This run uses the IHP SG13G2 PDK with a modified .lib file. The gates' delay, capacitance and power values were changed, so the results differ from those of the original IHP SG13G2. The other PDK files (.lef, .gds, wire RC) are unchanged.

### config.mk
export PLATFORM = ihp-sg13g2
export DESIGN_NAME = outp_display_driver_flat
export DESIGN_NICKNAME = d
export VERILOG_FILES = /design/src/rtl/outp_disp_pkg.sv /design/src/rtl/outp_display_driver_if.sv /design/src/rtl/bin2bcd_seq.sv /design/src/rtl/outp_display_driver.sv /design/src/flat_wrapper.sv
export SDC_FILE = /design/constraint.sdc
export NUM_CORES = 1
export LEC_CHECK = 0
export ABC_AREA = 1
export BUFFER_PORTS_ARGS = -buffer_cell sg13g2_buf_2
export CAP_MARGIN = 10
export CORE_ASPECT_RATIO = 1.4
export CORE_UTILIZATION = 54
export CTS_CLUSTER_DIAMETER = 30
export DETAILED_ROUTE_END_ITERATION = 8
export LIB_FILES = /design/modified/sg13g2_stdcell_typ_1p20V_25C.lib
export PLACE_DENSITY = 0.79
export SETUP_SLACK_MARGIN = 0.2
export SLEW_MARGIN = 20
export SYNTH_ARGS = -nofsm -noshare
export SYNTH_HDL_FRONTEND = slang
export SYNTH_SLANG_ARGS = --single-unit
### constraint.sdc
create_clock -name clk -period 1.66 [get_ports clk]
set_clock_uncertainty 0.15 [all_clocks]
set_input_delay 0.083 -clock clk [delete_from_list [all_inputs] [get_ports clk]]
set_output_delay 0.083 -clock clk [all_outputs]
set_load 0.01 [all_outputs]
### src/rtl/outp_disp_pkg.sv
// Shared types and constants for the Outp display driver: conversion FSM states,
// active-low seven-segment codes ({g,f,e,d,c,b,a}) and conversion sizing.
package outp_disp_pkg;

  typedef enum logic [1:0] {
    IDLE  = 2'd0,
    SHIFT = 2'd1,
    DONE  = 2'd2
  } conv_state_e;

  localparam int unsigned IN_W        = 14;
  localparam int unsigned BCD_W       = 16;
  localparam logic [IN_W-1:0] MAX_DEC = 14'd9999;
  localparam int unsigned CONV_CYCLES = 14;

  localparam logic [6:0] SEG_0     = 7'b1000000;
  localparam logic [6:0] SEG_1     = 7'b1111001;
  localparam logic [6:0] SEG_2     = 7'b0100100;
  localparam logic [6:0] SEG_3     = 7'b0110000;
  localparam logic [6:0] SEG_4     = 7'b0011001;
  localparam logic [6:0] SEG_5     = 7'b0010010;
  localparam logic [6:0] SEG_6     = 7'b0000010;
  localparam logic [6:0] SEG_7     = 7'b1111000;
  localparam logic [6:0] SEG_8     = 7'b0000000;
  localparam logic [6:0] SEG_9     = 7'b0010000;
  localparam logic [6:0] SEG_DASH  = 7'b0111111;
  localparam logic [6:0] SEG_BLANK = 7'b1111111;

  function automatic logic [6:0] seg_decode(input logic [3:0] d);
    case (d)
      4'd0:    seg_decode = SEG_0;
      4'd1:    seg_decode = SEG_1;
      4'd2:    seg_decode = SEG_2;
      4'd3:    seg_decode = SEG_3;
      4'd4:    seg_decode = SEG_4;
      4'd5:    seg_decode = SEG_5;
      4'd6:    seg_decode = SEG_6;
      4'd7:    seg_decode = SEG_7;
      4'd8:    seg_decode = SEG_8;
      4'd9:    seg_decode = SEG_9;
      default: seg_decode = SEG_BLANK;
    endcase
  endfunction

endpackage

### src/rtl/outp_display_driver_if.sv
// Bus between the Main datapath result and the 4-digit display pins.
interface outp_display_driver_if;
  import outp_disp_pkg::*;

  logic [IN_W-1:0] outp_in;
  logic [6:0]      seg;
  logic [3:0]      an;
  logic            busy;
  logic            ovf;

  modport master (output outp_in, input seg, an, busy, ovf);
  modport slave  (input outp_in, output seg, an, busy, ovf);
endinterface

### src/rtl/bin2bcd_seq.sv
// Sequential double-dabble: binary is loaded into the low bits, BCD accumulates
// in the top 16 bits, one adjust+shift per step.
module bin2bcd_seq import outp_disp_pkg::*; (
  input  logic             clk,
  input  logic             rst_n,
  input  logic             load,
  input  logic             step,
  input  logic [IN_W-1:0]  bin_in,
  output logic [BCD_W-1:0] bcd,
  output logic             last_step
);

  logic [IN_W+BCD_W-1:0] sr_q, sr_d;
  logic [3:0]            cnt_q, cnt_d;
  logic [BCD_W-1:0]      adj;

  always_comb begin
    adj = '0;
    for (int i = 0; i < BCD_W/4; i++) begin
      adj[4*i +: 4] = (sr_q[IN_W+4*i +: 4] >= 4'd5) ? sr_q[IN_W+4*i +: 4] + 4'd3
                                                    : sr_q[IN_W+4*i +: 4];
    end
  end

  always_comb begin
    sr_d  = sr_q;
    cnt_d = cnt_q;
    if (load) begin
      sr_d  = {{BCD_W{1'b0}}, bin_in};
      cnt_d = '0;
    end else if (step) begin
      // inputs never exceed 9999, so nothing is lost off the top nibble
      sr_d  = {adj, sr_q[IN_W-1:0]} << 1;
      cnt_d = cnt_q + 4'd1;
    end
  end

  always_ff @(posedge clk or negedge rst_n) begin
    if (!rst_n) begin
      sr_q  <= '0;
      cnt_q <= '0;
    end else begin
      sr_q  <= sr_d;
      cnt_q <= cnt_d;
    end
  end

  assign bcd       = sr_q[IN_W +: BCD_W];
  assign last_step = (cnt_q == 4'(CONV_CYCLES-1));

endmodule

### src/rtl/outp_display_driver.sv
// Converts Outp to BCD on change and multiplexes it onto a 4-digit display.
// Define LEADING_ZERO_BLANK_EN to blank leading zero digits.
module outp_display_driver import outp_disp_pkg::*; #(
  parameter int unsigned SCAN_DIV = 50000
) (
  input logic                 clk,
  input logic                 rst_n,
  outp_display_driver_if.slave bus
);

  localparam int unsigned CW = $clog2(SCAN_DIV);

  conv_state_e      state_q, state_d;
  logic [IN_W-1:0]  last_val_q, last_val_d;
  logic             ovf_pend_q, ovf_pend_d;
  logic             ovf_q, ovf_d;
  logic [3:0][3:0]  dig_q, dig_d;
  logic [CW-1:0]    scan_cnt_q, scan_cnt_d;
  logic [1:0]       idx_q, idx_d;
  logic [6:0]       seg_q, seg_d;
  logic             blank;
  logic             load, step, last_step;
  logic [BCD_W-1:0] bcd;

  bin2bcd_seq u_b2b (
    .clk       (clk),
    .rst_n     (rst_n),
    .load      (load),
    .step      (step),
    .bin_in    (bus.outp_in),
    .bcd       (bcd),
    .last_step (last_step)
  );

  always_comb begin
    state_d    = state_q;
    last_val_d = last_val_q;
    ovf_pend_d = ovf_pend_q;
    ovf_d      = ovf_q;
    dig_d      = dig_q;
    load       = 1'b0;
    step       = 1'b0;
    unique case (state_q)
      IDLE: if (bus.outp_in != last_val_q) begin
        load       = 1'b1;
        last_val_d = bus.outp_in;
        ovf_pend_d = (bus.outp_in > MAX_DEC);
        state_d    = (bus.outp_in > MAX_DEC) ? DONE : SHIFT;
      end
      SHIFT: begin
        step = 1'b1;
        if (last_step) state_d = DONE;
      end
      DONE: begin
        // overflow keeps the old digits; ovf alone selects the dashes
        ovf_d = ovf_pend_q;
        if (!ovf_pend_q) dig_d = bcd;
        state_d = IDLE;
      end
      default: state_d = IDLE;
    endcase
  end

  always_comb begin
    scan_cnt_d = scan_cnt_q + 1'b1;
    idx_d      = idx_q;
    if (scan_cnt_q == CW'(SCAN_DIV-1)) begin
      scan_cnt_d = '0;
      idx_d      = idx_q + 2'd1;
    end
  end

  // seg is built from next-state digit/index so it lands with an and with DONE
  always_comb begin
    blank = 1'b0;
`ifdef LEADING_ZERO_BLANK_EN
    case (idx_d)
      2'd3:    blank = (dig_d[3] == 4'd0);
      2'd2:    blank = (dig_d[3] == 4'd0) && (dig_d[2] == 4'd0);
      2'd1:    blank = (dig_d[3:1] == '0);
      default: blank = 1'b0;
    endcase
`endif
    if (ovf_d)      seg_d = SEG_DASH;
    else if (blank) seg_d = SEG_BLANK;
    else            seg_d = seg_decode(dig_d[idx_d]);
  end

  always_ff @(posedge clk or negedge rst_n) begin
    if (!rst_n) begin
      state_q    <= IDLE;
      last_val_q <= '0;
      ovf_pend_q <= 1'b0;
      ovf_q      <= 1'b0;
      dig_q      <= '0;
      scan_cnt_q <= '0;
      idx_q      <= '0;
      seg_q      <= SEG_0;
    end else begin
      state_q    <= state_d;
      last_val_q <= last_val_d;
      ovf_pend_q <= ovf_pend_d;
      ovf_q      <= ovf_d;
      dig_q      <= dig_d;
      scan_cnt_q <= scan_cnt_d;
      idx_q      <= idx_d;
      seg_q      <= seg_d;
    end
  end

  assign bus.seg  = seg_q;
  assign bus.an   = ~(4'b0001 << idx_q);
  assign bus.busy = (state_q != IDLE);
  assign bus.ovf  = ovf_q;

endmodule
### src/flat_wrapper.sv
// flat-port wrapper written by rule: the top's interface ports become plain ports
module outp_display_driver_flat import outp_disp_pkg::*;
#(
  parameter int unsigned SCAN_DIV = 50000
)
  (clk, rst_n, bus_outp_in, bus_seg, bus_an, bus_busy, bus_ovf);
  outp_display_driver_if bus_i ();
  input logic clk;
  input logic rst_n;
  input wire logic [$bits(bus_i.outp_in)-1:0] bus_outp_in;
  output wire logic [$bits(bus_i.seg)-1:0] bus_seg;
  output wire logic [$bits(bus_i.an)-1:0] bus_an;
  output wire logic [$bits(bus_i.busy)-1:0] bus_busy;
  output wire logic [$bits(bus_i.ovf)-1:0] bus_ovf;
  assign bus_i.outp_in = bus_outp_in;
  assign bus_seg = bus_i.seg;
  assign bus_an = bus_i.an;
  assign bus_busy = bus_i.busy;
  assign bus_ovf = bus_i.ovf;
  outp_display_driver #(.SCAN_DIV(SCAN_DIV)) u_core (.clk(clk), .rst_n(rst_n), .bus(bus_i));
endmodule
### ihp-sg13g2_excerpts/config.mk
# Some lines of ihp-sg13g2/config.mk
# A value set with ?= is a default, which the design's own settings replace.
export DONT_USE_CELLS += \
sg13g2_lgcp_1 \
sg13g2_sighold \
sg13g2_slgcp_1 \
sg13g2_dfrbp_2
export IO_PLACER_V ?= Metal2
export IO_PLACER_H ?= Metal3
export MIN_ROUTING_LAYER    ?= Metal2
export MAX_ROUTING_LAYER    ?= Metal5
### ihp-sg13g2_excerpts/tech.lef
# Some lines of ihp-sg13g2/lef/sg13g2_tech.lef
LAYER Metal1
  TYPE ROUTING ;
  DIRECTION HORIZONTAL ;
  PITCH 0.42 ;
  WIDTH 0.16 ;
END Metal1
LAYER Metal2
  TYPE ROUTING ;
  DIRECTION VERTICAL ;
  PITCH 0.48 ;
  WIDTH 0.20 ;
END Metal2
LAYER Metal3
  TYPE ROUTING ;
  DIRECTION HORIZONTAL ;
  PITCH 0.42 ;
  WIDTH 0.20 ;
END Metal3
LAYER Metal4
  TYPE ROUTING ;
  DIRECTION VERTICAL ;
  PITCH 0.48 ;
  WIDTH 0.20 ;
END Metal4
LAYER Metal5
  TYPE ROUTING ;
  DIRECTION HORIZONTAL ;
  PITCH 0.42 ;
  WIDTH 0.20 ;
END Metal5
# Some lines of ihp-sg13g2/lef/sg13g2_stdcell.lef
SITE CoreSite
  CLASS CORE ;
  SIZE 0.48 BY 3.78 ;
END CoreSite
### ihp-sg13g2_excerpts/setRC.tcl
# Some lines of ihp-sg13g2/setRC.tcl
# Resistance in kohm and capacitance in pF, per um of wire. Final timing uses extracted values instead.
set_layer_rc -layer Metal2 -resistance 2.53519E-03 -capacitance 1.69121E-04
set_layer_rc -layer Metal3 -resistance 1.54329E-03 -capacitance 1.82832E-04
set_layer_rc -layer Metal4 -resistance 6.31424E-04 -capacitance 1.66454E-04
set_layer_rc -layer Metal5 -resistance 6.84051E-04 -capacitance 8.57431E-05
set_wire_rc -signal -resistance 2.07259E-03 -capacitance 1.73072E-04
set_wire_rc -clock -resistance 2.48603E-03 -capacitance 1.44812E-04
### ihp-sg13g2_excerpts/modified/cells.lib
/* modified .lib: these are not the original PDK's values */
/* Excerpt of the modified library that the flow read. It holds, for a selection of cell families,
   the type with the most total area after synthesis of run 1. Some cells of the worst setup path
   after synthesis of run 1 are included. Some of that path's arcs have their delay table, with only
   the index points near the path's slews and loads. The other tables are samples, cut to their
   first index points. Other cells, attributes and tables are omitted. */
/* /design/modified/sg13g2_stdcell_typ_1p20V_25C.lib (modified) */
library (sg13g2_stdcell_typ_1p20V_25C) {
  delay_model : table_lookup;
  capacitive_load_unit (1,pf);
  leakage_power_unit : "1pW";
  time_unit : "1ns";
  voltage_unit : "1V";
  nom_voltage : 1.2;
  power_lut_template (POWER_7x7ds1) {
    variable_1 : input_transition_time;
    variable_2 : total_output_net_capacitance;
  }
  lu_table_template (TIMING_DELAY_7x7ds1) {
    variable_1 : input_net_transition;
    variable_2 : total_output_net_capacitance;
  }
  power_lut_template (passive_POWER_7x1ds1) {
    variable_1 : input_transition_time;
  }
  cell (sg13g2_a21oi_1) {
    area : 9.072;
    cell_leakage_power : 62.9624;
    pin (Y) {
      direction : "output";
      function : "!((A1*A2)+B1)";
      timing () {
        related_pin : "A1";
        timing_sense : negative_unate;
        timing_type : combinational;
        cell_rise (TIMING_DELAY_7x7ds1) {
          index_1 ("0.0186, 0.0966");
          index_2 ("0.001, 0.0234");
          values ( \
            "0.0591069, 0.225166", \
            "0.0915362, 0.266064" \
          );
        }
      }
    }
    pin (A1) {
      direction : "input";
      capacitance : 0.00379754;
    }
    pin (A2) {
      direction : "input";
      capacitance : 0.00384236;
    }
    pin (B1) {
      direction : "input";
      capacitance : 0.00362665;
    }
  }
  cell (sg13g2_and2_1) {
    area : 9.072;
    cell_leakage_power : 116.969;
    pin (X) {
      direction : "output";
      function : "(A*B)";
      timing () {
        related_pin : "A";
        timing_sense : positive_unate;
        timing_type : combinational;
        cell_rise (TIMING_DELAY_7x7ds1) {
          index_1 ("0.0186, 0.0966");
          index_2 ("0.001, 0.0234, 0.039");
          values ( \
            "0.0590048, 0.120223, 0.159119", \
            "0.0876536, 0.149738, 0.188566" \
          );
        }
      }
    }
    pin (A) {
      direction : "input";
      capacitance : 0.00287309;
    }
    pin (B) {
      direction : "input";
      capacitance : 0.00286582;
    }
  }
  cell (sg13g2_buf_2) {
    area : 9.072;
    cell_leakage_power : 165.206;
    pin (X) {
      direction : "output";
      function : "A";
    }
    pin (A) {
      direction : "input";
      capacitance : 0.00280261;
    }
  }
  cell (sg13g2_buf_8) {
    area : 23.5872;
    pin (X) {
      direction : "output";
      function : "A";
      timing () {
        related_pin : "A";
        timing_sense : positive_unate;
        timing_type : combinational;
        cell_rise (TIMING_DELAY_7x7ds1) {
          index_1 ("0.0186, 0.0966, 0.174");
          index_2 ("0.001, 0.1872, 0.312");
          values ( \
            "0.0664858, 0.153166, 0.205368", \
            "0.111477, 0.199557, 0.251581", \
            "0.140748, 0.231165, 0.283077" \
          );
        }
      }
    }
    pin (A) {
      direction : "input";
      capacitance : 0.00916538;
    }
  }
  cell (sg13g2_dfrbpq_1) {
    area : 48.9888;
    cell_leakage_power : 484.99;
    pin (Q) {
      direction : "output";
      function : "IQ";
      timing () {
        related_pin : "CLK";
        timing_sense : non_unate;
        timing_type : rising_edge;
        cell_rise (TIMING_DELAY_7x7ds1) {
          index_1 ("0.0186, 0.0966, 0.174");
          index_2 ("0.001, 0.0234, 0.039");
          values ( \
            "0.157875, 0.223772, 0.267521", \
            "0.195822, 0.262299, 0.306165", \
            "0.221748, 0.288102, 0.331958" \
          );
        }
      }
    }
    pin (CLK) {
      direction : "input";
      capacitance : 0.00246502;
      internal_power () {
        rise_power (passive_POWER_7x1ds1) {
          index_1 ("0.0186, 0.0966");
          values ( \
            "0.0183377, 0.0176964" \
          );
        }
      }
    }
    pin (D) {
      direction : "input";
      capacitance : 0.00126346;
    }
    pin (RESET_B) {
      direction : "input";
      capacitance : 0.00452713;
    }
    ff (IQ,IQN) {
      clear : "RESET_B'";
      clocked_on : "CLK";
      next_state : "D";
    }
  }
  cell (sg13g2_inv_1) {
    area : 5.4432;
    cell_leakage_power : 37.1719;
    pin (Y) {
      direction : "output";
      function : "!(A)";
      timing () {
        related_pin : "A";
        timing_sense : negative_unate;
        timing_type : combinational;
        cell_rise (TIMING_DELAY_7x7ds1) {
          index_1 ("0.0186, 0.0966, 0.174");
          index_2 ("0.001, 0.0234");
          values ( \
            "0.0300245, 0.123949", \
            "0.0581568, 0.185973", \
            "0.0722106, 0.235104" \
          );
        }
      }
    }
    pin (A) {
      direction : "input";
      capacitance : 0.0026954;
    }
  }
  cell (sg13g2_nand2_1) {
    area : 7.2576;
    cell_leakage_power : 41.4353;
    pin (Y) {
      direction : "output";
      function : "!(A*B)";
      internal_power () {
        related_pin : "B";
        rise_power (POWER_7x7ds1) {
          index_1 ("0.0186, 0.0966");
          index_2 ("0.001, 0.0234");
          values ( \
            "0.00299231, 0.00321864", \
            "0.0027583, 0.00300982" \
          );
        }
      }
    }
    pin (A) {
      direction : "input";
      capacitance : 0.0024819;
    }
    pin (B) {
      direction : "input";
      capacitance : 0.00256118;
    }
  }
  cell (sg13g2_nand2_2) {
    area : 10.8864;
    pin (Y) {
      direction : "output";
      function : "!(A*B)";
      timing () {
        related_pin : "A";
        timing_sense : negative_unate;
        timing_type : combinational;
        cell_fall (TIMING_DELAY_7x7ds1) {
          index_1 ("0.0186, 0.0966");
          index_2 ("0.001, 0.0468");
          values ( \
            "0.0283142, 0.131057", \
            "0.0496375, 0.173283" \
          );
        }
      }
      timing () {
        related_pin : "B";
        timing_sense : negative_unate;
        timing_type : combinational;
        cell_fall (TIMING_DELAY_7x7ds1) {
          index_1 ("0.0186, 0.0966");
          index_2 ("0.001, 0.0468");
          values ( \
            "0.0342106, 0.135849", \
            "0.0585026, 0.173556" \
          );
        }
      }
    }
    pin (A) {
      direction : "input";
      capacitance : 0.00480879;
    }
    pin (B) {
      direction : "input";
      capacitance : 0.00491329;
    }
  }
  cell (sg13g2_nor2_1) {
    area : 7.2576;
    cell_leakage_power : 44.7787;
    pin (Y) {
      direction : "output";
      function : "!(A+B)";
      timing () {
        related_pin : "A";
        timing_sense : negative_unate;
        timing_type : combinational;
        cell_rise (TIMING_DELAY_7x7ds1) {
          index_1 ("0.0966, 0.174");
          index_2 ("0.001, 0.0234");
          values ( \
            "0.0688911, 0.214242", \
            "0.0823914, 0.242756" \
          );
        }
      }
    }
    pin (A) {
      direction : "input";
      capacitance : 0.00340556;
    }
    pin (B) {
      direction : "input";
      capacitance : 0.00326935;
    }
  }
  cell (sg13g2_o21ai_1) {
    area : 9.072;
    cell_leakage_power : 69.652;
    pin (Y) {
      direction : "output";
      function : "!((A1+A2)*B1)";
      timing () {
        related_pin : "A1";
        timing_sense : negative_unate;
        timing_type : combinational;
        cell_rise (TIMING_DELAY_7x7ds1) {
          index_1 ("0.0186, 0.0966, 0.174");
          index_2 ("0.001, 0.0234, 0.039");
          values ( \
            "0.0581521, 0.194555, 0.287956", \
            "0.082953, 0.222748, 0.316395", \
            "0.0990791, 0.246876, 0.340865" \
          );
        }
      }
      internal_power () {
        related_pin : "B1";
        rise_power (POWER_7x7ds1) {
          index_1 ("0.0186, 0.0966, 0.174");
          index_2 ("0.001, 0.0234");
          values ( \
            "0.00243386, 0.00317192", \
            "0.00221345, 0.00283272", \
            "0.00242654, 0.00262483" \
          );
        }
      }
    }
    pin (A1) {
      direction : "input";
      capacitance : 0.00374242;
    }
    pin (A2) {
      direction : "input";
      capacitance : 0.00370807;
    }
    pin (B1) {
      direction : "input";
      capacitance : 0.00356269;
    }
  }
  cell (sg13g2_xnor2_1) {
    area : 14.5152;
    cell_leakage_power : 118.808;
    pin (Y) {
      direction : "output";
      function : "!(A^B)";
      timing () {
        related_pin : "A";
        timing_sense : non_unate;
        timing_type : combinational;
        cell_rise (TIMING_DELAY_7x7ds1) {
          index_1 ("0.0186, 0.0966");
          index_2 ("0.001, 0.0234");
          values ( \
            "0.0919294, 0.315041", \
            "0.138475, 0.369405" \
          );
        }
      }
    }
    pin (A) {
      direction : "input";
      capacitance : 0.00500339;
    }
    pin (B) {
      direction : "input";
      capacitance : 0.0045286;
    }
  }
}
The following results are with the modified .lib, not the original.
Word-level counts from Yosys, hierarchy flattened
Memories as Yosys holds them, arrays and structs flattened.
Cells that the tools add are included.
Storage, ports and cells
  output and inout port bits: 13
  input bits: 16
  memory bits (read-only): 112
  logic and storage cells: 64
  memories: 1
  register bits: 93
Memories
  (name not given): words 16, width 7, read ports 1, clocked after memory_dff 0, wr ports 0, line outp_disp_pkg.sv:30  | case (d)
Operators by class
  bitwise gates (word level): 1
  equal/unequal tests: 7
  add/sub/neg operators: 7
  $lt $le $gt $ge: 6
  shift operators: 1
  muxes and demuxes: 23
  reductions and logical operators: 5
Operator list (number)
  30-bit two-way mux: 2
  16-bit two-way mux: 3
  4-bit two-way mux: 6
  16-bit by 1-bit adder with 16-bit output, second input constant: 1
  16-bit equality test, second input constant: 1
  4-bit by 3-bit greater-or-equal comparator with 1-bit output, second input constant: 4
  14-bit greater-than comparator, second input constant: 1
  14-bit != test: 1
  4-bit by 2-bit adder with 4-bit output, second input constant: 3
  4-bit binary-select mux with 2-bit select: 1
  2-bit two-way mux: 4
  7-bit two-way mux: 1
  4-bit by 1-bit adder with 4-bit output, second input constant: 1
  4-bit equality test, second input constant: 1
  1-bit two-way mux: 4
  2-bit by 1-bit != test with 1-bit output, second input constant: 2
  4-bit NOT: 1
  2-bit case mux with 2 select lines: 1
  2-bit AND reduction: 2
  2-bit nonzero test: 2
  1-bit by 2-bit left shift with 4-bit output, first input constant: 1
  3-bit by 2-bit adder with 3-bit output, second input constant: 1
  2-bit by 3-bit < comparator with 1-bit output, second input constant: 1
  3-bit two-way mux: 1
  other kinds (4): 4

Logic depth before layout (Yosys ltp)
Gate-level depths: netlist of run 1.
An unclocked memory read counts as a cell.
  depth in word-level cells: 6
  depth in mapped cells: 17

Hierarchy
From an unflattened synthesis of run 1, not the netlist that was laid out.
Unflattened totals
  cells, all modules: 557
  area, all modules: 8456.4 sq um
Modules (own cells, without submodules)
  outp_display_driver: instances 1, area each 5325.3 sq um, sequential area each 2890.3 sq um, cells an instance 346
  bin2bcd_seq: instances 1, area each 3131.2 sq um, sequential area each 1665.6 sq um, cells an instance 211

Least setup slack after synthesis of run 1
No wires, ideal clock.
  path type: register -> register
  from: register u_core.scan_cnt_q[0]
  to: register u_core.seg_q[3] (netlist: u_core.bus.seg[3])
  data arrival time: 1303 ps
  library setup time: 127 ps
  path slack: 80 ps
  stages on the path, launching flop included: 15
  buffers on the path: 2
  cell sequence: dfrbpq_1 nand4_1 nor2_1 nand2_2 nand2_2 buf_8 nand2_2 nand2_1 nand3_1 nand2_2 nand2_2 nand2_1 and2_1 buf_2 nand3_1
On the way
  cells in the longest elaborated chain, start to end: 6
Ends and longest elaborated chain
  from (decl): line outp_display_driver.sv:18  | logic [CW-1:0] scan_cnt_q, scan_cnt_d;
  from (signal assigned): line outp_display_driver.sv:105  | scan_cnt_q <= scan_cnt_d;
  16-bit equality test: line outp_display_driver.sv:67  | if (scan_cnt_q == CW'(SCAN_DIV-1)) begin
  2-bit two-way mux: line outp_display_driver.sv:67
  4-bit binary-select mux with 2-bit select: line outp_display_driver.sv:86  | else seg_d = seg_decode(dig_d[idx_d]);
  4-bit two-way mux (not written as such): line outp_display_driver.sv:86
  memory read 16 x 7 bit
  7-bit two-way mux: line outp_display_driver.sv:84  | if (ovf_d) seg_d = SEG_DASH;
  net u_core.seg_d[3]: line outp_display_driver.sv:20  | logic [6:0] seg_q, seg_d;
  to (signal assigned): line outp_display_driver.sv:107  | seg_q <= seg_d;
  to (decl): line outp_display_driver.sv:20
The timed path passes the listed nets, and every way through them passes these cells. The select of a mux whose other input is x is not followed.
A chain may end at the register's enable or synchronous reset.

Worst setup path in the final report of run 1
  from: register u_core.last_val_q[11]
  to: register u_core.u_b2b.sr_q[14]
On the way
  cells in the longest elaborated chain, start to end: 4
  elaborated cells on any way between the ends: 5
  those cells by class: 1 x eq/ne; 3 x mux; 1 x reduce/logical
Ends and longest elaborated chain
  from (decl): line outp_display_driver.sv:14  | logic [IN_W-1:0] last_val_q, last_val_d;
  from (signal assigned): line outp_display_driver.sv:101  | last_val_q <= last_val_d;
  14-bit != test (*): line outp_display_driver.sv:44  | IDLE: if (bus.outp_in != last_val_q) begin
  1-bit two-way mux (*): line outp_display_driver.sv:44
  1-bit two-way mux (*): line outp_display_driver.sv:43  | unique case (state_q)
  30-bit two-way mux / 2-bit nonzero test (equally long branches)
  to (signal assigned): line bin2bcd_seq.sv:43  | sr_q <= sr_d;
  to (decl): line bin2bcd_seq.sv:13  | logic [IN_W+BCD_W-1:0] sr_q, sr_d;
Every way passes the cells marked *; elsewhere a longest branch is shown, timed or not.

The excerpt's cells in the synthesized netlist of run 1
Cells by type
  dfrbpq_1: number 93, area 4556.0 sq um
  nand2_1: number 123, area 892.7 sq um
  o21ai_1: number 62, area 562.5 sq um
  inv_1: number 67, area 364.7 sq um
  nor2_1: number 28, area 203.2 sq um
  xnor2_1: number 9, area 130.6 sq um
  nand2_2: number 9, area 98.0 sq um
  buf_2: number 9, area 81.6 sq um
  a21oi_1: number 7, area 63.5 sq um
  and2_1: number 3, area 27.2 sq um
  buf_8: number 1, area 23.6 sq um
  types not in the excerpt (16): number 128, area 1264.6 sq um
  all cells: number 539, area 8268.1 sq um

Cell delays on the worst setup path before layout of run 1
No wires, ideal clock.
Launch
  path type: register -> register
  clock arrival at the launching flip-flop: 0.0000 ns
Arc by arc
  dfrbpq_1: timing arc CLK -> Q, transitions rise -> rise, input transition 0.0000 ns, fanout 5, output load 0.0154 pF, cell delay 0.1911 ns
  nand4_1: timing arc B -> Y, transitions rise -> fall, input transition 0.0732 ns, fanout 2, output load 0.0096 pF, cell delay 0.1626 ns
  nor2_1: timing arc A -> Y, transitions fall -> rise, input transition 0.1476 ns, fanout 2, output load 0.0074 pF, cell delay 0.1221 ns
  nand2_2: timing arc A -> Y, transitions rise -> fall, input transition 0.0961 ns, fanout 3, output load 0.0134 pF, cell delay 0.0830 ns
  nand2_2: timing arc A -> Y, transitions fall -> rise, input transition 0.0652 ns, fanout 1, output load 0.0093 pF, cell delay 0.0471 ns
  buf_8: timing arc A -> X, transitions rise -> rise, input transition 0.0440 ns, fanout 9, output load 0.0250 pF, cell delay 0.0923 ns
  nand2_2: timing arc A -> Y, transitions rise -> fall, input transition 0.0322 ns, fanout 9, output load 0.0222 pF, cell delay 0.0813 ns
  nand2_1: timing arc A -> Y, transitions fall -> rise, input transition 0.0829 ns, fanout 2, output load 0.0052 pF, cell delay 0.0565 ns
  nand3_1: timing arc B -> Y, transitions rise -> fall, input transition 0.0449 ns, fanout 1, output load 0.0047 pF, cell delay 0.0868 ns
  nand2_2: timing arc A -> Y, transitions fall -> rise, input transition 0.0766 ns, fanout 4, output load 0.0150 pF, cell delay 0.0611 ns
  nand2_2: timing arc B -> Y, transitions rise -> fall, input transition 0.0532 ns, fanout 3, output load 0.0074 pF, cell delay 0.0599 ns
  nand2_1: timing arc A -> Y, transitions fall -> rise, input transition 0.0424 ns, fanout 1, output load 0.0029 pF, cell delay 0.0358 ns
  and2_1: timing arc A -> X, transitions rise -> rise, input transition 0.0344 ns, fanout 1, output load 0.0028 pF, cell delay 0.0699 ns
  buf_2: timing arc A -> X, transitions rise -> rise, input transition 0.0253 ns, fanout 5, output load 0.0150 pF, cell delay 0.0961 ns
  nand3_1: timing arc A -> Y, transitions rise -> fall, input transition 0.0505 ns, fanout 1, output load 0.0013 pF, cell delay 0.0572 ns
End of the path
  data arrival time: 1.3028 ns
  required time: 1.3828 ns
  path slack: 0.0800 ns

The following results are with the modified .lib, not the original.
==> results.toml, run 1 <==
[final_layout]
antennaDiodeCount = 0
layout_common_cells = "93 x nand2_1, 82 x dfrbpq_1, 75 x buf_1"
drive_gt1_share_pct = 23.6
area_growth_pct = 33.0
fillCellCount = 583
fin_nets = 697
final_common_cell = "nand2_1"

[synthesis]
syn_area_um2 = 8270
syn-num-nets = 555
yosysTopAreaCell = "dfrbpq_1"
synth_seq_cells = 93
syn_avg_cell_area_um2 = 15.3
synthTopCellsByArea = "dfrbpq_1 55%, nand2_1 11%, nand3_1 6.9%"
seq_area_frac_synth_pct = 55.1
synth_ff_type = "dfrbpq_1"
synth_cell_types = 27
syn_inst = 539
synth_warnings = 1
synth.top_cell.area_share_pct = 55.1

[route]
ant_nets = 0
drc = 0
routed_wl_mm = 16.9
firstDrtPassIters = 5
route.vias.total = 4322
wl_per_cell_um = 24.3
viasPerCell = 6.23
drtIter0Drc = 376

[worst_hold_path]
whs_path_depth = 1
worstHoldPathType = "flop to flop"

[job]
max_cap_viol_count = 0

[timing]
drv_fanout = 1
tightest_slew_ns = 0.282
timing.final.crit_share_pct = 116
finalHoldViolations = 0
rsz0062_at_grt = "true"
fmax_mhz = 520
final.setup.tns_ns = -7.54
finalCriticalPeriod_ns = 1.92
finalSetupViolCount = 59
maxSlewViolCount = 0
setup_ws_ns = -0.262
max_slew_margin_pct = 88.8

[power]
ir_drop_mv = 16.7
seqPwrFrac_pct = 53.1
p_sw_share_pct = 17.9
combPwrFrac_pct = 25.6
pwr-share-clk_pct = 21.3
switchingPower_uw = 2320
power_leakage_uw = 0.277
powerDensity_nw_per_um2 = 1180
intPower_uw = 10700

[clock_tree]
clk_latency_ns = 0.38
path_clk_slew_ns = 0.04
tritoncts = "done"
ctsHtreeMaxLevel = 4
cts_buffers = 17
cts_root_buf = "buf_8"
cts.sinks = 93
clockBufferDepth = 2

[worst_setup_path]
cpMaxStageDelayCell = "nand4_1"
endpoint_kind = "flop"
worst-path-buf-inv = 4
crit_type = "flop to flop"
worst-path-max-fanout = 6
start_kind = "flop"
critPathMaxStageDelay_ns = 0.20
path_delay_family = "simple AND/OR/NAND/NOR gates"
r2r_cells = 11
crit_chain = "xor2_1, nor3_1, nand4_1, nand3b_1, buf_1, nand2_2, buf_8, nand2_2, buf_8, buf_1, o21ai_1"
path_depth = 11
arrival_ns = 2.02
worstPathRequired_ns = 1.76

[floorplanning]
die_h_um = 181
taps = 0
num_rows = 38
initial_utilization_pct = 55.3
die_x_um = 140
die_area_um2 = 25300
io_pins = 29
core_area_um2 = 15000

[grt]
grt_antenna_before_repair = 0
grt_use_total_pct = 9.17
grt_pass1_vias = 4123
grt_first_pass_wirelength_mm = 26.2
grt_max_degree = 17
grt-ovfl-total = 0

[place]
hpwl_mm = 11.1
finalWeightedCongestion = 0.498
io_buffers = 28
dp_worst_setup_slack_ns = -0.0685

[run_status]
outcome = "complete, but fails checks"
violations = "fanout limit, setup timing"
==> Yosys cell counts (3+ instances only) <==
library cell / instances
nand3b_1: 5
xor2_1: 9
o21ai_1: 62
dfrbpq_1: 93
inv_1: 67
nand2_1: 123
buf_2: 9
buf_1: 8
nand2b_1: 3
nand2_2: 9
nand4_1: 8
xnor2_1: 9
a21o_1: 3
a21oi_1: 7
nor3_1: 12
nand3_1: 63
nor2_1: 28
nor2b_1: 7
and2_1: 3
==> layout make-up <==
class	instances	area (um2)	area share, %
sequential	93	4580	41.6
multi-input combinational	360	3400	31.0
timing repair buffer	141	1750	15.9
clock buffer	29	836	7.61
inverter	68	410	3.73
clock inverter	3	16.3	0.149
==> worst paths after layout <==
| kind | to | slack (ns) | from |
|---|---|---|---|
| worst max register to register | u_core.u_b2b.sr_q[14] | -0.26 | u_core.last_val_q[11] |
| worst max-delay path | u_core.u_b2b.sr_q[14] | -0.26 | u_core.last_val_q[11] |
| worst min register to register | u_core.scan_cnt_q[0] | 0.14 | u_core.scan_cnt_q[0] |
| min in group asynchronous | u_core.u_b2b.sr_q[9] | 0.41 | rst_n |
| max in group asynchronous | u_core.scan_cnt_q[9] | 0.51 | rst_n |
| worst min-delay path | u_core.scan_cnt_q[0] | 0.14 | u_core.scan_cnt_q[0] |
==> metrics by stage <==
stage / utilization (%) / area [um2] / hold WS, ns / total power [uW] / instances
finish: 73.5 / 11000 / 0.141 / 13000 / 694
global route: 73.5 / 11000 / 0.152 / 13400 / 694
CTS: 71.9 / 10800 / 0.0851 / 12600 / 689
detailed placement: 59.5 / 8910 / 0.127 / 9000 / 615
global placement: 59.5 / 8910 / 0.126 / 8900 / 615
floorplan: - / 8310 / 0.0310 / 8350 / 539
==> sequential cells by signal, summed over array words and instances, names as in the netlist <==
register            flops
u_core.u_b2b.sr_q      30
u_core.bus.ovf          1
u_core.dig_q           16
u_core.state_q          2
u_core.ovf_pend_q       1
u_core.idx_q            2
u_core.u_b2b.cnt_q      4
u_core.scan_cnt_q      16
u_core.bus.seg          7
u_core.last_val_q      14
==> worst register-to-register path, stage by stage (launching register included) <==
cell	delay [ns]
dfrbpq_2	0.19
xor2_1	0.17
nor3_1	0.16
nand4_1	0.20
nand3b_1	0.18
buf_1	0.13
nand2_2	0.07
buf_8	0.11
nand2_2	0.12
buf_8	0.16
buf_1	0.08
o21ai_1	0.06
==> metal layers <==
metal / global-route usage, % / wire length, um / vias up / share of wire [%]
Metal5: 0 / 6 / - / 0.036
Metal4: 0.634 / 1210 / 2 / 7.2
Metal3: 11.4 / 5790 / 198 / 34
Metal2: 26.5 / 9850 / 2001 / 58
Metal1: - / - / 2121 / -
==> logic make-up (layout without fill, tap and decap cells) <==
kind of cell	after synthesis	in the layout	synth area share, %
flip-flops	93	93	55.1
XOR/XNOR	18	18	3.16
buffers and inverters	86	241	6.47
AO/OA/AOI/OAI	74	74	8.29
AND/OR/NAND/NOR	268	268	27.0
==> timing repair <==
| action | 4_1_cts | 5_1_grt |
|---|---|---|
| setup endpoints to repair | 61 | 68 |
| resized for setup | 90 | 31 |
| setup buffers | 27 | 5 |
| hold buffers | 15 | 0 |
| endpoints found under the hold margin | 40 | 0 |
| pin swaps | 49 | 40 |
==> power by group through the flow <==
stage | clock network, uW | logic, uW | registers [uW]
5_1_grt | 2900 | 3550 | 6930
4_1_cts | 2790 | 2970 | 6880
3_5_place_dp | 0 | 2080 | 6920
2_1_floorplan | 0 | 1480 | 6870
6_report | 2770 | 3320 | 6890
3_3_place_gp | 0 | 2000 | 6900
(Power assumes the default switching activity.)
==> run 2: changes to the inputs <==
- CORE_UTILIZATION: 54 -> 55
- CTS_BUF_LIST: unset -> sg13g2_buf_2 sg13g2_buf_4 sg13g2_buf_8
- PLACE_DENSITY: 0.79 -> 0.8
The following results are with the modified .lib, not the original.
==> results.toml, run 2 (synthesis gave the netlist of run 1 again) <==
[clock_tree]
path_clk_slew_ns = 0.04
ctsHtreeMaxLevel = 4
cts.sinks = 93
tritoncts = "done"
clk_latency_ns = 0.29
cts_root_buf = "buf_8"
cts_buffers = 17
clockBufferDepth = 2

[final_layout]
fin_area_um2 = 10400
top_register = "u_core.u_b2b.sr_q"
multi_input_area_um2 = 3380
antennaDiodeCount = 0
fillCellCount = 648
fin_nets = 689
largest_reg_flops = 30
reg_top3 = "u_core.u_b2b.sr_q: 30 flops, u_core.dig_q: 16 flops, u_core.scan_cnt_q: 16 flops"
area_growth_pct = 25.9
drive_gt1_share_pct = 21.6
layout_common_cells = "92 x nand2_1, 87 x dfrbpq_1, 77 x inv_1"
seqCellArea_um2 = 4570
final_common_cell = "nand2_1"

[route]
routed_wl_mm = 16.1
route.vias.total = 4216
drc = 0
viasPerCell = 6.15
ant_nets = 0
drtIter0Drc = 336
wl_metal2_mm = 9.18
wl_per_cell_um = 23.5
wl_metal3_mm = 5.69
wl_metal4_mm = 1.20
routed.top_layer = "Metal5"
firstDrtPassIters = 4

[floorplanning]
die_x_um = 139
initial_utilization_pct = 55.8
io_pins = 29
taps = 0
die_h_um = 180
num_rows = 38
core_area_um2 = 14800
die_area_um2 = 25000

[worst_setup_path]
crit_type = "flop to flop"
arrival_ns = 1.74
worst-path-max-fanout = 3
worstPathRequired_ns = 1.68
endpoint_kind = "flop"
start_kind = "flop"

[place]
hpwl_mm = 11.0
io_buffers = 28
placed_area_um2 = 8930
finalWeightedCongestion = 0.485

[timing]
fmax_mhz = 580
finalHoldViolations = 0
final.setup.tns_ns = -0.123
setup_ws_ns = -0.0645
maxSlewViolCount = 0
max_slew_margin_pct = 89.5
finalCriticalPeriod_ns = 1.72
tightest_slew_ns = 0.263
finalSetupViolCount = 6
timing.final.crit_share_pct = 104
drv_fanout = 1
rsz0062_at_grt = "true"

[run_status]
violations = "fanout limit, setup timing"
outcome = "complete, but fails checks"

[job]
max_cap_viol_count = 0

[grt]
grt_first_pass_wirelength_mm = 24.3
grt_use_total_pct = 8.42
grt_max_degree = 17
grt_pass1_vias = 4088
grt_antenna_before_repair = 0
grt-ovfl-total = 0

[power]
power_leakage_uw = 0.277
powerDensity_nw_per_um2 = 1110
ir_drop_mv = 15.9

[worst_hold_path]
worstHoldPathType = "input port to flop"
[run 2: cell types whose count changed in the layout (fill, tap and decap cells not counted), sizes merged]
| cell | delta |
|---|---|
| buf | -20 |
| inv | +12 |
[run 2: critical path, stage by stage, from the launching register on]
cell and delay (ns):
dfrbpq_1 0.19, nand4_1 0.19, buf_1 0.15, nor2b_2 0.06, nand3_1 0.12, nor3_2 0.12, nand4_1 0.19, nor2b_2 0.14
nand2_2 0.08, nor2_2 0.10, nor2_1 0.06, nor2_2 0.05
[run 2: stage by stage]
step | worst slack (ns) | power, uW | hold slack (ns) | cells | util [%]
detailed placement | -0.0800 | 8980 | 0.134 | 616 | 60.2
floorplan | 0.100 | 8350 | 0.0310 | 539 | -
finish | -0.0645 | 11500 | 0.0401 | 686 | 70.2
CTS | -0.00452 | 10900 | 0.0111 | 680 | 67.1
global route | -0.222 | 11900 | 0.0443 | 686 | 70.2
global placement | -0.00643 | 8890 | 0.122 | 616 | 60.2
[run 2: final timing paths]
| path | start | to | slack, ns | cells past startpoint |
|---|---|---|---|---|
| min | bus_outp_in[8] | u_core.ovf_pend_q | 0.04 | 5 |
| max in group asynchronous | rst_n | u_core.u_b2b.sr_q[29] | 0.40 | 4 |
| min reg2reg | u_core.u_b2b.cnt_q[3] | u_core.u_b2b.cnt_q[3] | 0.15 | 1 |
| max reg2reg | u_core.scan_cnt_q[1] | u_core.scan_cnt_q[15] | -0.06 | 11 |
| min in group asynchronous | rst_n | u_core.u_b2b.sr_q[8] | 0.37 | 2 |
| max | u_core.scan_cnt_q[1] | u_core.scan_cnt_q[15] | -0.06 | 11 |
[run 2: cell type report]
type	instances	area share, %
multi-input cells	360	32.4
clock inverters	15	0.784
clock buffers	17	3.85
repair buffers	133	15.1
flip-flops and latches	93	43.9
inverters	68	3.92
[run 2: what timing repair did]
item | CTS | global route
gates resized for setup | 34 | 57
endpoints found under the hold margin | 33 | 0
setup buffers | 17 | 6
setup endpoints to repair | 61 | 66
pin swaps | 21 | 27
hold buffers | 15 | 0
[run 2: routing by layer]
metal	vias up	global-route usage, %
Metal5	-	0
Metal4	3	1.05
Metal3	176	10.8
Metal2	1927	23.5
Metal1	2110	-
[run 2: power breakdown]
part / internal (uW) / total [uW] / switching, uW
Combinational: 1710 / 3050 / 1340
Clock: 1030 / 1590 / 557
Sequential: 6650 / 6890 / 234
Total: 9400 / 11500 / 2140
==> run 3: changes to the inputs <==
- CORE_ASPECT_RATIO: 1.4 -> unset
- PLACE_DENSITY: 0.8 -> 0.9
The following results are with the modified .lib, not the original.
==> results.toml, run 3 (synthesis gave the netlist of run 1 again) <==
[run_status]
outcome = "complete, but fails checks"
violations = "fanout limit, setup timing"

[timing]
maxSlewViolCount = 0
tightest_slew_ns = 0.289
finalSetupViolCount = 10
finalCriticalPeriod_ns = 1.74
setup_ws_ns = -0.0783
drv_fanout = 1
rsz0062_at_grt = "true"
timing.final.crit_share_pct = 105
fin_hold_ws_ns = 0.111
finalHoldViolations = 0
max_slew_margin_pct = 88.5
fmax_mhz = 575

[place]
dp_worst_setup_slack_ns = -0.0806
finalWeightedCongestion = 0.496
placed_area_um2 = 8890
io_buffers = 28
hpwl_mm = 10.7

[route]
drtIter0Drc = 320
routed_wl_mm = 16.4
wl_per_cell_um = 23.3
ant_nets = 0
wl_metal4_mm = 1.01
wl_metal3_mm = 6.29
firstDrtPassIters = 4
wl_metal2_mm = 9.08
drc = 0
viasPerCell = 6.12
route.vias.total = 4315
routed.top_layer = "Metal5"

[final_layout]
fillCellCount = 610
final_common_cell = "nand2_1"
fin_area_um2 = 10600
top_register = "u_core.u_b2b.sr_q"
area_growth_pct = 28.3
fin_nets = 708
drive_gt1_share_pct = 20.9
antennaDiodeCount = 0
largest_reg_flops = 30
reg_top3 = "u_core.u_b2b.sr_q: 30 flops, u_core.dig_q: 16 flops, u_core.scan_cnt_q: 16 flops"
utilization_pct = 71.9
layout_common_cells = "102 x nand2_1, 88 x dfrbpq_1, 75 x inv_1"

[floorplanning]
initial_utilization_pct = 56.1
die_x_um = 158
taps = 0
core_area_um2 = 14700
die_area_um2 = 24800
num_rows = 32
die_h_um = 158
io_pins = 29

[grt]
grt_pass1_vias = 4216
grt_max_degree = 17
grt_use_total_pct = 9.19
grt_antenna_before_repair = 0
grt-ovfl-total = 0
grt_first_pass_wirelength_mm = 26.3

[job]
max_cap_viol_count = 0

[worst_setup_path]
worst-path-buf-inv = 0
arrival_ns = 1.89
endpoint_kind = "flop"
crit_type = "flop to flop"
worst-path-max-fanout = 3
critPathMaxStageDelay_ns = 0.23
start_kind = "flop"
worstPathRequired_ns = 1.81
cpMaxStageDelayCell = "nand4_1"
path_delay_family = "simple AND/OR/NAND/NOR gates"
crit_chain = "nand4_1, nor2b_2, nand3_1, nor3_2, nand4_1, nor2b_2, nand2_2, nor2_2, nor2_1, nor2_2"

[power]
power_leakage_uw = 0.273
ir_drop_mv = 22.9
power_uw = 11800
powerDensity_nw_per_um2 = 1110

[clock_tree]
path_clk_slew_ns = 0.04
ctsHtreeMaxLevel = 4
clockBufferDepth = 2
cts_buffers = 17
cts.sinks = 93
tritoncts = "done"
cts_root_buf = "buf_4"
clk_latency_ns = 0.43

[worst_hold_path]
worstHoldPathType = "input port to flop"
[run 3: path summary, 6_finish.rpt]
| kind | cells past startpoint | endpoint | start | slack (ns) |
|---|---|---|---|---|
| max | 10 | u_core.scan_cnt_q[15] | u_core.scan_cnt_q[2] | -0.08 |
| min reg2reg | 2 | u_core.dig_q[4] | u_core.dig_q[4] | 0.16 |
| min in group asynchronous | 2 | u_core.dig_q[10] | rst_n | 0.21 |
| min | 7 | u_core.ovf_pend_q | bus_outp_in[5] | 0.11 |
| max reg2reg | 10 | u_core.scan_cnt_q[15] | u_core.scan_cnt_q[2] | -0.08 |
| max in group asynchronous | 4 | u_core.scan_cnt_q[5] | rst_n | 0.53 |
[run 3: area by class of cell]
| cell class | instances | area (um2) | share of cell area [%] |
|---|---|---|---|
| clock buffers | 17 | 392 | 3.70 |
| multi-input cells | 360 | 3350 | 31.5 |
| flip-flops and latches | 93 | 4570 | 43.0 |
| repair buffers | 152 | 1830 | 17.2 |
| clock inverters | 15 | 81.6 | 0.770 |
| inverters | 68 | 392 | 3.70 |
[run 3: where the power goes]
part	internal, uW	switching, uW	total, uW
logic	1960	1370	3330
clock network	1020	568	1590
registers	6640	224	6870
total	9620	2160	11800
[run 3: repair_timing]
item                       in CTS  in global routing
gates resized for setup        74                 31
setup endpoints to repair      60                 71
pin swaps                      24                 27
hold endpoints to repair       42                  0
setup buffers                  35                  9
hold buffers                   15                  0
[run 3: routing by layer]
layer	global-route usage, %	vias up
Metal1	-	2143
Metal3	12.5	166
Metal5	0	-
Metal2	25.5	2002
Metal4	0.221	4
[run 3: through the flow]
stage / cells / TNS, ns
floorplan: 539 / 0
global placement: 614 / 0
detailed placement: 614 / -0.423
CTS: 696 / 0
global route: 705 / -3.76
finish: 705 / -0.324
[run 3: worst reg2reg max path, stage by stage (launching register included)]
cell and delay, ns:
dfrbpq_2 0.19, nand4_1 0.19, nor2b_2 0.10, nand3_1 0.13, nor3_2 0.15, nand4_1 0.23, nor2b_2 0.17, nand2_2 0.09
nor2_2 0.09, nor2_1 0.06, nor2_2 0.05
